`src/rtl/ps2_char_receiver_pkg.sv`:
```
`default_nettype none
// ============================================================================
// Module   : ps2_char_receiver_pkg
// Purpose  : Shared constants, FSM encoding and parity helper for the PS/2
//            character receiver.
// Revision : 1.0 - initial release
// ============================================================================
package ps2_char_receiver_pkg;

  localparam logic [7:0] PS2_BREAK = 8'hF0;
  localparam logic [7:0] PS2_EXT   = 8'hE0;

  localparam int DEFAULT_FILTER_LEN     = 8;
  localparam int DEFAULT_TIMEOUT_CYCLES = 25000;

  typedef enum logic [1:0] {
    IDLE   = 2'd0,
    DATA   = 2'd1,
    PARITY = 2'd2,
    STOP   = 2'd3
  } ps2_state_t;

  // PS/2 uses odd parity over the eight data bits plus the parity bit.
  function automatic logic odd_parity_ok(input logic [7:0] data_byte, input logic parity_bit);
    return ^{data_byte, parity_bit};
  endfunction

endpackage
`default_nettype wire

```
`src/rtl/ps2_char_receiver_if.sv`:
```
`default_nettype none
// ============================================================================
// Module   : ps2_char_receiver_if
// Purpose  : Keyboard line inputs and decoded character outputs of the
//            receiver, grouped for connection to the display controller.
// Revision : 1.0 - initial release
// ============================================================================
interface ps2_char_receiver_if;

  logic       ps2_clk;
  logic       ps2_data;
  logic [7:0] character;
  logic       check;
  logic       frame_err;

  modport master (
    input  ps2_clk,
    input  ps2_data,
    output character,
    output check,
    output frame_err
  );

  modport slave (
    output ps2_clk,
    output ps2_data,
    input  character,
    input  check,
    input  frame_err
  );

endinterface
`default_nettype wire

```
`src/rtl/ps2_char_receiver_clk_filter.sv`:
```
`default_nettype none
// ============================================================================
// Module   : ps2_clk_filter
// Purpose  : Synchronises the raw PS/2 lines, debounces the clock with a
//            FILTER_LEN-deep history and emits a one-cycle fall event.
// Revision : 1.0 - initial release
// ============================================================================
module ps2_clk_filter
  import ps2_char_receiver_pkg::*;
#(
  parameter int FILTER_LEN = DEFAULT_FILTER_LEN
) (
  input  wire logic Pixelclock,
  input  wire logic reset,
  input  wire logic i_ps2_clk,
  input  wire logic i_ps2_data,
  output logic      o_fall,
  output logic      o_data
);

  logic [1:0]            r_clk_sync;
  logic [1:0]            r_data_sync;
  logic [FILTER_LEN-1:0] r_hist;
  logic                  r_filt;
  logic                  r_fall;

  always_ff @(posedge Pixelclock or posedge reset) begin
    if (reset) begin
      r_clk_sync  <= 2'b11;
      r_data_sync <= 2'b11;
      r_hist      <= '1;
      r_filt      <= 1'b1;
      r_fall      <= 1'b0;
    end else begin
      r_clk_sync  <= {r_clk_sync[0], i_ps2_clk};
      r_data_sync <= {r_data_sync[0], i_ps2_data};
      r_hist      <= {r_hist[FILTER_LEN-2:0], r_clk_sync[1]};
      r_fall      <= 1'b0;
      // The filtered level only moves on a unanimous history; mixed holds.
      if (r_hist == '0) begin
        r_filt <= 1'b0;
        r_fall <= r_filt;
      end else if (&r_hist) begin
        r_filt <= 1'b1;
      end
    end
  end

  assign o_fall = r_fall;
  assign o_data = r_data_sync[1];

endmodule
`default_nettype wire

```
`src/rtl/ps2_char_receiver.sv`:
```
`default_nettype none
// ============================================================================
// Module   : ps2_char_receiver
// Purpose  : Deframes PS/2 keyboard frames, strips F0/E0 prefixes and presents
//            each key press as a make code with a one-cycle check strobe.
//            Optional macro PS2_TIMEOUT_EN abandons stalled partial frames.
// Revision : 1.0 - initial release
// ============================================================================
module ps2_char_receiver
  import ps2_char_receiver_pkg::*;
#(
  parameter int FILTER_LEN     = DEFAULT_FILTER_LEN,
  parameter int TIMEOUT_CYCLES = DEFAULT_TIMEOUT_CYCLES
) (
  input  wire logic           Pixelclock,
  input  wire logic           reset,
  ps2_char_receiver_if.master bus
);

  if (FILTER_LEN < 2 || FILTER_LEN > 16) begin : g_bad_filter_len
    $error("FILTER_LEN must be within 2..16");
  end
  if (TIMEOUT_CYCLES < 1) begin : g_bad_timeout
    $error("TIMEOUT_CYCLES must be at least 1");
  end

  logic       w_fall;
  logic       w_data;
  logic       w_timeout;

  ps2_state_t r_state;
  logic [2:0] r_bit_cnt;
  logic [7:0] r_shift;
  logic       r_parity;
  logic       r_byte_valid;
  logic       r_frame_err;
  logic [7:0] r_character;
  logic       r_check;
  logic       r_break_pending;
  logic       r_ext_pending;

  ps2_clk_filter #(
    .FILTER_LEN (FILTER_LEN)
  ) u_clk_filter (
    .Pixelclock (Pixelclock),
    .reset      (reset),
    .i_ps2_clk  (bus.ps2_clk),
    .i_ps2_data (bus.ps2_data),
    .o_fall     (w_fall),
    .o_data     (w_data)
  );

`ifdef PS2_TIMEOUT_EN
  localparam int               c_tmo_w   = $clog2(TIMEOUT_CYCLES + 1);
  localparam logic [c_tmo_w-1:0] c_tmo_max = c_tmo_w'(TIMEOUT_CYCLES);

  logic [c_tmo_w-1:0] r_tmo_cnt;

  always_ff @(posedge Pixelclock or posedge reset) begin
    if (reset) begin
      r_tmo_cnt <= '0;
    end else if (w_fall || r_state == IDLE) begin
      r_tmo_cnt <= '0;
    end else if (r_tmo_cnt != c_tmo_max) begin
      r_tmo_cnt <= r_tmo_cnt + c_tmo_w'(1);
    end
  end

  assign w_timeout = (r_state != IDLE) && (r_tmo_cnt == c_tmo_max);
`else
  assign w_timeout = 1'b0;
`endif

  // Deframer: every transition is gated by a filtered falling edge.
  always_ff @(posedge Pixelclock or posedge reset) begin
    if (reset) begin
      r_state      <= IDLE;
      r_bit_cnt    <= 3'd0;
      r_shift      <= 8'h00;
      r_parity     <= 1'b0;
      r_byte_valid <= 1'b0;
      r_frame_err  <= 1'b0;
    end else begin
      r_byte_valid <= 1'b0;
      r_frame_err  <= 1'b0;
      if (w_fall) begin
        case (r_state)
          IDLE: begin
            if (!w_data) begin
              r_state   <= DATA;
              r_bit_cnt <= 3'd0;
            end
          end
          DATA: begin
            r_shift   <= {w_data, r_shift[7:1]};
            r_bit_cnt <= r_bit_cnt + 3'd1;
            if (r_bit_cnt == 3'd7) begin
              r_state <= PARITY;
            end
          end
          PARITY: begin
            r_parity <= w_data;
            r_state  <= STOP;
          end
          STOP: begin
            r_state <= IDLE;
            if (w_data && odd_parity_ok(r_shift, r_parity)) begin
              r_byte_valid <= 1'b1;
            end else begin
              r_frame_err <= 1'b1;
            end
          end
          default: r_state <= IDLE;
        endcase
      end else if (w_timeout) begin
        r_state     <= IDLE;
        r_frame_err <= 1'b1;
      end
    end
  end

  // r_shift stays stable for a whole bit period after STOP, so the decoder
  // reads it directly one cycle later.
  always_ff @(posedge Pixelclock or posedge reset) begin
    if (reset) begin
      r_character     <= 8'h00;
      r_check         <= 1'b0;
      r_break_pending <= 1'b0;
      r_ext_pending   <= 1'b0;
    end else begin
      r_check <= 1'b0;
      if (r_byte_valid) begin
        if (r_shift == PS2_BREAK) begin
          r_break_pending <= 1'b1;
        end else if (r_shift == PS2_EXT) begin
          r_ext_pending <= 1'b1;
        end else if (r_break_pending) begin
          r_break_pending <= 1'b0;
          r_ext_pending   <= 1'b0;
        end else begin
          r_character <= r_shift;
          r_check     <= 1'b1;
          if (r_ext_pending) begin
            r_ext_pending <= 1'b0;
          end
        end
      end
    end
  end

  assign bus.character = r_character;
  assign bus.check     = r_check;
  assign bus.frame_err = r_frame_err;

endmodule
`default_nettype wire
```
`src/flat_wrapper.sv`:
```
// flat-port wrapper written by rule: the top's interface ports become plain ports
module ps2_char_receiver_flat import ps2_char_receiver_pkg::*;
#(
  parameter int FILTER_LEN     = DEFAULT_FILTER_LEN,
  parameter int TIMEOUT_CYCLES = DEFAULT_TIMEOUT_CYCLES
)
  (Pixelclock, reset, bus_ps2_clk, bus_ps2_data, bus_character, bus_check, bus_frame_err);
  ps2_char_receiver_if bus_i ();
  input  wire logic Pixelclock;
  input  wire logic reset;
  input wire logic [$bits(bus_i.ps2_clk)-1:0] bus_ps2_clk;
  input wire logic [$bits(bus_i.ps2_data)-1:0] bus_ps2_data;
  output wire logic [$bits(bus_i.character)-1:0] bus_character;
  output wire logic [$bits(bus_i.check)-1:0] bus_check;
  output wire logic [$bits(bus_i.frame_err)-1:0] bus_frame_err;
  assign bus_i.ps2_clk = bus_ps2_clk;
  assign bus_i.ps2_data = bus_ps2_data;
  assign bus_character = bus_i.character;
  assign bus_check = bus_i.check;
  assign bus_frame_err = bus_i.frame_err;
  ps2_char_receiver #(.FILTER_LEN(FILTER_LEN), .TIMEOUT_CYCLES(TIMEOUT_CYCLES)) u_core (.Pixelclock(Pixelclock), .reset(reset), .bus(bus_i));
endmodule
```
`config.mk`:
```
export PLATFORM = ihp-sg13g2
export DESIGN_NAME = ps2_char_receiver_flat
export DESIGN_NICKNAME = d
export VERILOG_FILES = /design/src/rtl/ps2_char_receiver_pkg.sv /design/src/rtl/ps2_char_receiver_if.sv /design/src/rtl/ps2_char_receiver_clk_filter.sv /design/src/rtl/ps2_char_receiver.sv /design/src/flat_wrapper.sv
export SDC_FILE = /design/constraint.sdc
export NUM_CORES = 1
export LEC_CHECK = 0
export CAP_MARGIN = 5
export CORE_MARGIN = 17
export CORE_UTILIZATION = 45
export DETAILED_ROUTE_END_ITERATION = 10
export DONT_BUFFER_PORTS = 1
export HOLD_SLACK_MARGIN = 0.03
export PLACE_DENSITY = 0.72
export SLEW_MARGIN = 25
export SYNTH_ARGS = -nofsm -noshare
export SYNTH_HDL_FRONTEND = slang
export SYNTH_SLANG_ARGS = --single-unit
```
`constraint.sdc`:
```
create_clock -name Pixelclock -period 1.8 [get_ports Pixelclock]
set_input_delay 0.36 -clock Pixelclock [delete_from_list [all_inputs] [get_ports Pixelclock]]
set_output_delay 0.36 -clock Pixelclock [all_outputs]
set_load 0.005 [all_outputs]
```
* Word level (Yosys, flattened, before mapping) *
Index checks and enable logic that the tools add are counted.

cells by class
  shift-type cells = 0
  bitwise gates (word level) = 3
  multiply operators = 0
  div/mod/pow operators = 0
  equality and inequality tests = 9
  reduce and logical (&&, ||, !) cells = 13
  multiplexer cells = 21
  magnitude comparators = 0
  add/sub/neg operators = 1

operator list
  operator                                                                  count
  8-bit equality test (second input constant)                               2
  1-bit 2-to-1 mux                                                          15
  9-bit XOR reduction                                                       1
  8-bit logical NOT                                                         1
  2-bit case mux with 4 select lines                                        1
  8-bit AND reduction                                                       1
  2-bit 2-to-1 mux                                                          3
  3-bit case mux with 2 select lines                                        1
  2-bit AND reduction                                                       3
  3-bit AND reduction                                                       2
  2-bit equality test (second input constant)                               2
  2-bit by 1-bit inequality test with 1-bit output (second input constant)  2
  4-bit AND reduction                                                       1
  2-bit nonzero test                                                        2
  3-bit by 1-bit adder with 3-bit output (second input constant)            1
  3-bit equality test (second input constant)                               1
  3-bit 2-to-1 mux                                                          1
  1-bit inverter                                                            3
  2-bit by 1-bit equality test with 1-bit output (second input constant)    1
  2-bit logical NOT                                                         1
  2-bit inequality test (second input constant)                             1
  1-bit logical AND                                                         1

word-level totals
  bits in read-only memories = 0
  register bits = 40
  bits of input ports = 4
  latch bits = 0
  memories = 0
  logic and storage cells = 61
  output and inout bits = 10
  memory bits (writable) = 0

* Logic depth before layout (Yosys ltp) *
Gate-level depths: netlist (run 1).

  word-level depth = 5
  gate-level depth with buffers = 6
  mapped depth without buffers = 5

* Hierarchy *
Synthesis (run 1) repeated with hierarchy kept, for this count alone.

unflattened totals
  cell total of the unflattened synthesis = 121
  area, all modules = 2884.8 um^2

modules (own cells, without submodules)
  module             area each (um^2)  instances  seq. area each (um^2)  cells each
  ps2_char_receiver  2099.2            1          1273.7                 96
  ps2_clk_filter     785.6             1          685.8                  25

* Least setup slack after synthesis (run 1) *
OpenSTA, ideal clock, no wires.

  kind = register -> register
  start = register u_core.r_shift[6]
  end = register u_core.r_character[0] (netlist: u_core.bus.character[0])
  required time = 1677 ps
  slack = 881 ps
  stages on the path, launching flop included = 7
  arrival = 796 ps
  cells stage by stage = dfrbpq_1 and2_1 nand4_1 and2_1 nor2b_1 buf_4 mux2_2

between the ends
  cells in the longest elaborated chain, start to end = 3
  elaborated cells on any way between the ends = 5
  classes of those cells = eq/ne: 2; bitwise: 2; reduce/logical: 1

ends and longest elaborated chain
  what                                           line                                                text
  from (decl)                                    ps2_char_receiver.sv:33                             logic [7:0] r_shift;
  from (signal assigned)                         ps2_char_receiver.sv:95                             r_shift <= {w_data, r_shift[7:1]};
  8-bit equality test, on equally long branches  ps2_char_receiver.sv:133, ps2_char_receiver.sv:135
  1-bit inverter (no line)                       n/a
  4-bit AND reduction (no line) (*)              n/a
  to (signal assigned)                           ps2_char_receiver.sv:141                            r_character <= r_shift;
  to (decl)                                      ps2_char_receiver.sv:37                             logic [7:0] r_character;

Every way passes the cells marked *; elsewhere a longest branch is shown, timed or not.
A chain may end at the register's enable or synchronous reset.

* Worst setup path in the final report (run 1) *
Same ends and word-level chain as after synthesis.

==> metrics.cfg, run 1 <==
[cts]
cts_buffers = 9
root_buffer = buf_4
clk_latency_ns = 0.22
clk_path_buf_depth = 2
h-tree-depth = 3
cts_tree = built
clk_pin_slew_ns = 0.04
cts.sinks = 40
hold_buffers = 0
postCtsSetupRepairBufs = 0
cts_resized = 0

[global_routing]
grt_pass1_wl_um = 5558
grt_max_degree = 9
antenna_found_initial = 0
grt_pass1_vias = 921
track_usage = 0.04131
gr-total-overflow = 0

[timing]
drv_fanout = 0
grt_setup_unrepaired = no
tns_ns = 0
tightest_slew_ns = 0.2533
hold_viol_final = 0
slew_viol_final = 0
fin_skew_ns = 0.005527
setup_slack_ns = 0.5734
slew_headroom = 0.8990
period_needed_ns = 1.227
max_freq_mhz = 815.2
setup-violations-final = 0
fin_crit_sh = 0.6815

[power_and_ir_drop]
pwr-share-seq = 0.763
swShare = 0.1244
combPwrFrac = 0.011
p_int_w = 0.001396
power.leakage_nw = 199.1
clockPowerShare = 0.226
powerDensity_nw_per_um2 = 530.8
p_switching_w = 0.0001984
ir_drop_uv = 6310

[routing]
drtAntennaViolNets = 0
via_per_inst = 6.429
wl_per_cell_um = 24.65
route.detailed.drc = 0
drtPass1Iterations = 4
drt_wl_total_um = 3278
initialDrtViolationCount = 26
dr_total_vias = 855

[final_layout]
drive_above_1_share = 0.09023
area_growth_pct = 6.154
num_antenna_cells = 0
final_net_count = 139
multi_input_area_um2 = 811.0
ff_latch_area_um2 = 1960
fill_cells = 326

[run]
cap_violations = 0

[critical_path]
worst_path_most_repeated_cell = and2_1
crit_required_ns = 1.90
cp_num_cells = 6
reg2reg_depth = 6
r2r_start = u_core.r_shift[6]
cp-start-kind = register
path_buf_inv = 1
cp_slowest_stage_delay_ns = 0.25
path_cells = and2_1 -> nand4_1 -> and2_1 -> nor2b_1 -> buf_1 -> mux2_2
arrival_ns = 1.33
crit_end = u_core.bus.character[0]
cp_slowest_cell = nor2b_1
r2r_end = u_core.bus.character[0]
cp_top_family = simple AND/OR/NAND/NOR gates
crit_start = u_core.r_shift[6]
r2r_slack_ns = 0.57
critical_path_class = register to register
cp_max_fo = 5
cp-end-kind = register

[min_path]
holdCritPathClass = primary input to register

[synth]
ys_ff_latch = 40
synthXorXnorAreaFrac = 0.03590
synth_nets = 121
ys_seq_area_frac = 0.6923
synth-simple-area-share = 0.09552
yosys_warnings = 1
synth_compound_area_frac = 0.04421
synth.avg_cell_area_um2 = 24.19
synth_mux_area_frac = 0.1109
netlist_area_um2 = 2830
synth.distinct_cells = 21
postSynthCellCount = 117
synth_comb_area_leader = multiplexers

[placed_design]
portBuffers = 0
gp_congestion = 0.4606
post-place-ws_ns = 0.5698
dp_hpwl_um = 2419

[status]
status = finished clean

[floorplanning]
chipWidth_um = 113.3
rows = 20
die_h_um = 113.3
core-area_um2 = 5951
design.die.area_um2 = 12840
initial_core_util = 0.4756
nWellTaps = 0
top_level_ports = 14

-- stage by stage --
step,hold slack (ns),total power (W),area (um2),util,instances
6_report,0.1887,0.001595,3005,0.5049,133
5_1_grt,0.1558,0.001644,3005,0.5049,133
4_1_cts,0.1803,0.001607,3005,0.5049,133
3_5_place_dp,0.1842,0.001248,2874,0.4829,124
3_3_place_gp,0.1857,0.001247,2874,0.4829,124
2_1_floorplan,0.1836,0.001240,2830,-,117
-- cell type report --
cell class | count | share of cell area
Sequential cell | 40 | 0.6522
Multi-Input combinational cell | 68 | 0.2699
Clock buffer | 9 | 0.04348
Timing Repair Buffer | 9 | 0.02174
Inverter | 7 | 0.01268
-- per-layer routing --
metal	wire length [um]	track usage
Metal2	1683	0.09691
Metal3	1591	0.07108
Metal4	4	0
Metal5	0	0
-- layout by cell type (no fill, tap or decap), drive strengths merged, types with 3 or more instances in the layout --
master and n:
o21ai 7, a21oi 3, mux2 17, nand2 9, nor3 3, nand4 3
nor2b 3, xnor2 7, dfrbpq 40, inv 7, buf 18, nor2 5
-- power groups by stage --
stage | Combinational, W | Clock [W] | Sequential (W)
after floorplan | 0.0000119 | 0 | 0.00123
after global placement | 0.0000176 | 0 | 0.00123
after detailed placement | 0.0000188 | 0 | 0.00123
after CTS | 0.0000188 | 0.000372 | 0.00122
after global routing | 0.0000211 | 0.000406 | 0.00122
final | 0.0000181 | 0.000360 | 0.00122
-- cells by family after synthesis --
kind of cell    after synthesis
compound gates               13
buf+inv                       9
simple gates                 31
flops                        40
xor+xnor                      7
mux                          17
-- worst register-to-register path, stage by stage (launching register included) --
cell and delay, ns:
dfrbpq_1 0.22, and2_1 0.10, nand4_1 0.04, and2_1 0.10
nor2b_1 0.25, buf_1 0.20, mux2_2 0.20
-- cells in the mapped netlist --
library cell / instances / area [um2]
buf_4: 1 / 14.52
mux2_1: 14 / 254.0
nor2b_1: 3 / 27.22
and2_1: 2 / 18.14
nand4_1: 3 / 32.66
dfrbpq_1: 40 / 1960
nor4_1: 2 / 21.77
a22oi_1: 2 / 21.70
inv_1: 7 / 38.10
nor2_1: 5 / 36.29
and4_1: 1 / 14.52
o21ai_1: 7 / 63.50
buf_1: 1 / 7.258
nand2_1: 9 / 65.32
a21o_1: 1 / 12.70
mux2_2: 3 / 59.88
nand2b_1: 1 / 9.072
xnor2_1: 7 / 101.6
nor3_1: 3 / 27.22
a21oi_1: 3 / 27.22
nand3_1: 2 / 18.14
-- flip-flops by register name, indices dropped and copies added, names as in the netlist --
signal                           cells
u_core.r_break_pending               1
u_core.r_parity                      1
u_core.u_clk_filter.o_fall           1
u_core.u_clk_filter.r_filt           1
u_core.r_state                       2
u_core.bus.frame_err                 1
u_core.r_shift                       8
u_core.bus.check                     1
u_core.u_clk_filter.r_clk_sync       2
u_core.u_clk_filter.r_data_sync      2
u_core.r_bit_cnt                     3
u_core.r_byte_valid                  1
u_core.bus.character                 8
u_core.u_clk_filter.r_hist           8
-- how the worst min path moves through the flow --
stage	start	cells after the start	slack, ns	to
after floorplan	u_core.u_clk_filter.r_clk_sync[0]	0	0.18	u_core.u_clk_filter.r_clk_sync[1]
after global placement	u_core.u_clk_filter.r_clk_sync[1]	0	0.19	u_core.u_clk_filter.r_hist[0]
after detailed placement	u_core.u_clk_filter.r_data_sync[0]	0	0.18	u_core.u_clk_filter.r_data_sync[1]
after CTS	bus_ps2_clk	1	0.18	u_core.u_clk_filter.r_clk_sync[0]
after global routing	bus_ps2_clk	1	0.16	u_core.u_clk_filter.r_clk_sync[0]
final	bus_ps2_clk	1	0.19	u_core.u_clk_filter.r_clk_sync[0]
Power figures use the tool's default switching activity.
==> run 2, diff against run 1 <==
- PLACE_DENSITY: 0.72 -> 0.75
- clock period: 1.8 -> 1.1 ns (I/O delays scaled with it)
==> run 2 against run 1 <==
Against the previous run:
- cell count grew 3.8%
- critical path type unchanged
- sequential cell count is the same
- clock-buffer cell count is the same
- sequential power grew 63%
- total power grew 65%
==> metrics.cfg, run 2 (same netlist as run 1, synthesis figures left out) <==
[final_layout]
final_cell_area_um2 = 3074
ff_latch_area_um2 = 1967
multi_input_area_um2 = 811.0
fill_cells = 314
final_common_cell = dfrbpq_1
drive_above_1_share = 0.1449
num_antenna_cells = 0
layout_common_cells = 36 x dfrbpq_1, 14 x mux2_1, 9 x nand2_1, 9 x buf_4, 9 x buf_1
final_net_count = 144
area_growth_pct = 8.590

[run]
cap_violations = 0

[critical_path]
arrival_ns = 1.11
crit_required_ns = 1.20
reg2reg_depth = 5
r2r_slack_ns = 0.1
cp-start-kind = register
r2r_end = u_core.r_byte_valid
critical_path_class = register to register
cp_max_fo = 5
r2r_start = u_core.r_shift[6]
crit_start = u_core.r_shift[6]
cp-end-kind = register

[cts]
clk_path_buf_depth = 2
postCtsSetupRepairBufs = 0
clk_pin_slew_ns = 0.04
h-tree-depth = 3
cts.sinks = 40
root_buffer = buf_4
clk_latency_ns = 0.22
cts_buffers = 9
cts_tree = built

[timing]
whs_ns = 0.1665
drv_fanout = 0
tns_ns = 0
tightest_slew_ns = 0.2400
hold_viol_final = 0
fin_crit_sh = 0.9129
max_freq_mhz = 995.8
period_needed_ns = 1.004
slew_viol_final = 0
setup-violations-final = 0
grt_setup_unrepaired = no
slew_headroom = 0.9043
setup_slack_ns = 0.09582
fin_skew_ns = 0.002850

[floorplanning]
die_h_um = 113.3
nWellTaps = 0
top_level_ports = 14
core-area_um2 = 5951
design.die.area_um2 = 12840
rows = 20
chipWidth_um = 113.3
initial_core_util = 0.4756

[routing]
route.metal4.wl_um = 39
drt_wl_total_um = 3711
wirelength_metal2_um = 2011
wl_metal3_um = 1655
initialDrtViolationCount = 102
drtPass1Iterations = 4
via_per_inst = 6.558
wl_per_cell_um = 26.89
route.detailed.drc = 0
drtAntennaViolNets = 0
dr_total_vias = 905

[power_and_ir_drop]
power.leakage_nw = 197.7
total_power_w = 0.002624
powerDensity_nw_per_um2 = 853.9
ir_drop_uv = 7722

[placed_design]
dp_hpwl_um = 2714
post-place-ws_ns = 0.04527
gp_congestion = 0.4572
place_area_um2 = 2899
portBuffers = 0

[global_routing]
grt_max_degree = 9
track_usage = 0.04777
antenna_found_initial = 0
gr-total-overflow = 0
grt_pass1_vias = 1015
grt_pass1_wl_um = 6400

[min_path]
holdCritPathClass = primary input to async pin

[status]
status = finished clean

[run 2: metrics by stage]
| stage | cells | util |
|---|---|---|
| 3_5_place_dp | 127 | 0.4872 |
| 6_report | 138 | 0.5165 |
| 4_1_cts | 136 | 0.5091 |
| 2_1_floorplan | 117 | - |
| 3_3_place_gp | 127 | 0.4872 |
| 5_1_grt | 138 | 0.5165 |
[run 2: layer usage]
| layer | part of all wire | global-route usage | vias up |
|---|---|---|---|
| Metal4 | 0.011 | 0 | 2 |
| Metal1 | - | - | 480 |
| Metal5 | 0.0011 | 0 | - |
| Metal3 | 0.45 | 0.07767 | 14 |
| Metal2 | 0.54 | 0.1180 | 409 |
[run 2: layout make-up]
cell class	instances	area share
flip-flops and latches	40	0.6399
multi-input cells	68	0.2639
clock buffers	9	0.04250
repair buffers	14	0.04073
inverters	7	0.01299
[run 2: how the worst max path moves through the flow]
stage / cells past startpoint / end
5_1_grt: 6 / u_core.bus.character[7]
2_1_floorplan: 6 / u_core.bus.character[0]
3_5_place_dp: 6 / u_core.bus.character[6]
6_report: 5 / u_core.r_byte_valid
4_1_cts: 6 / u_core.bus.character[7]
3_3_place_gp: 6 / u_core.bus.character[0]
[run 2: power by group]
part	internal [W]	switching, W	total [W]
Combinational	0.0000117	0.0000231	0.0000348
Sequential	0.00198	0.0000131	0.00199
Clock	0.000299	0.000298	0.000597
[run 2: repair_timing]
item | CTS | global route
hold buffers | 0 | 2
hold endpoints to repair | 0 | 2
gates resized for setup | 0 | 6
endpoints found under the setup margin | 0 | 10
[run 2: critical path: stages (launching register included)]
cell and delay, ns:
dfrbpq_2 0.21, xnor2_1 0.12, xnor2_1 0.12, xnor2_1 0.11
mux2_2 0.16, and4_1 0.16
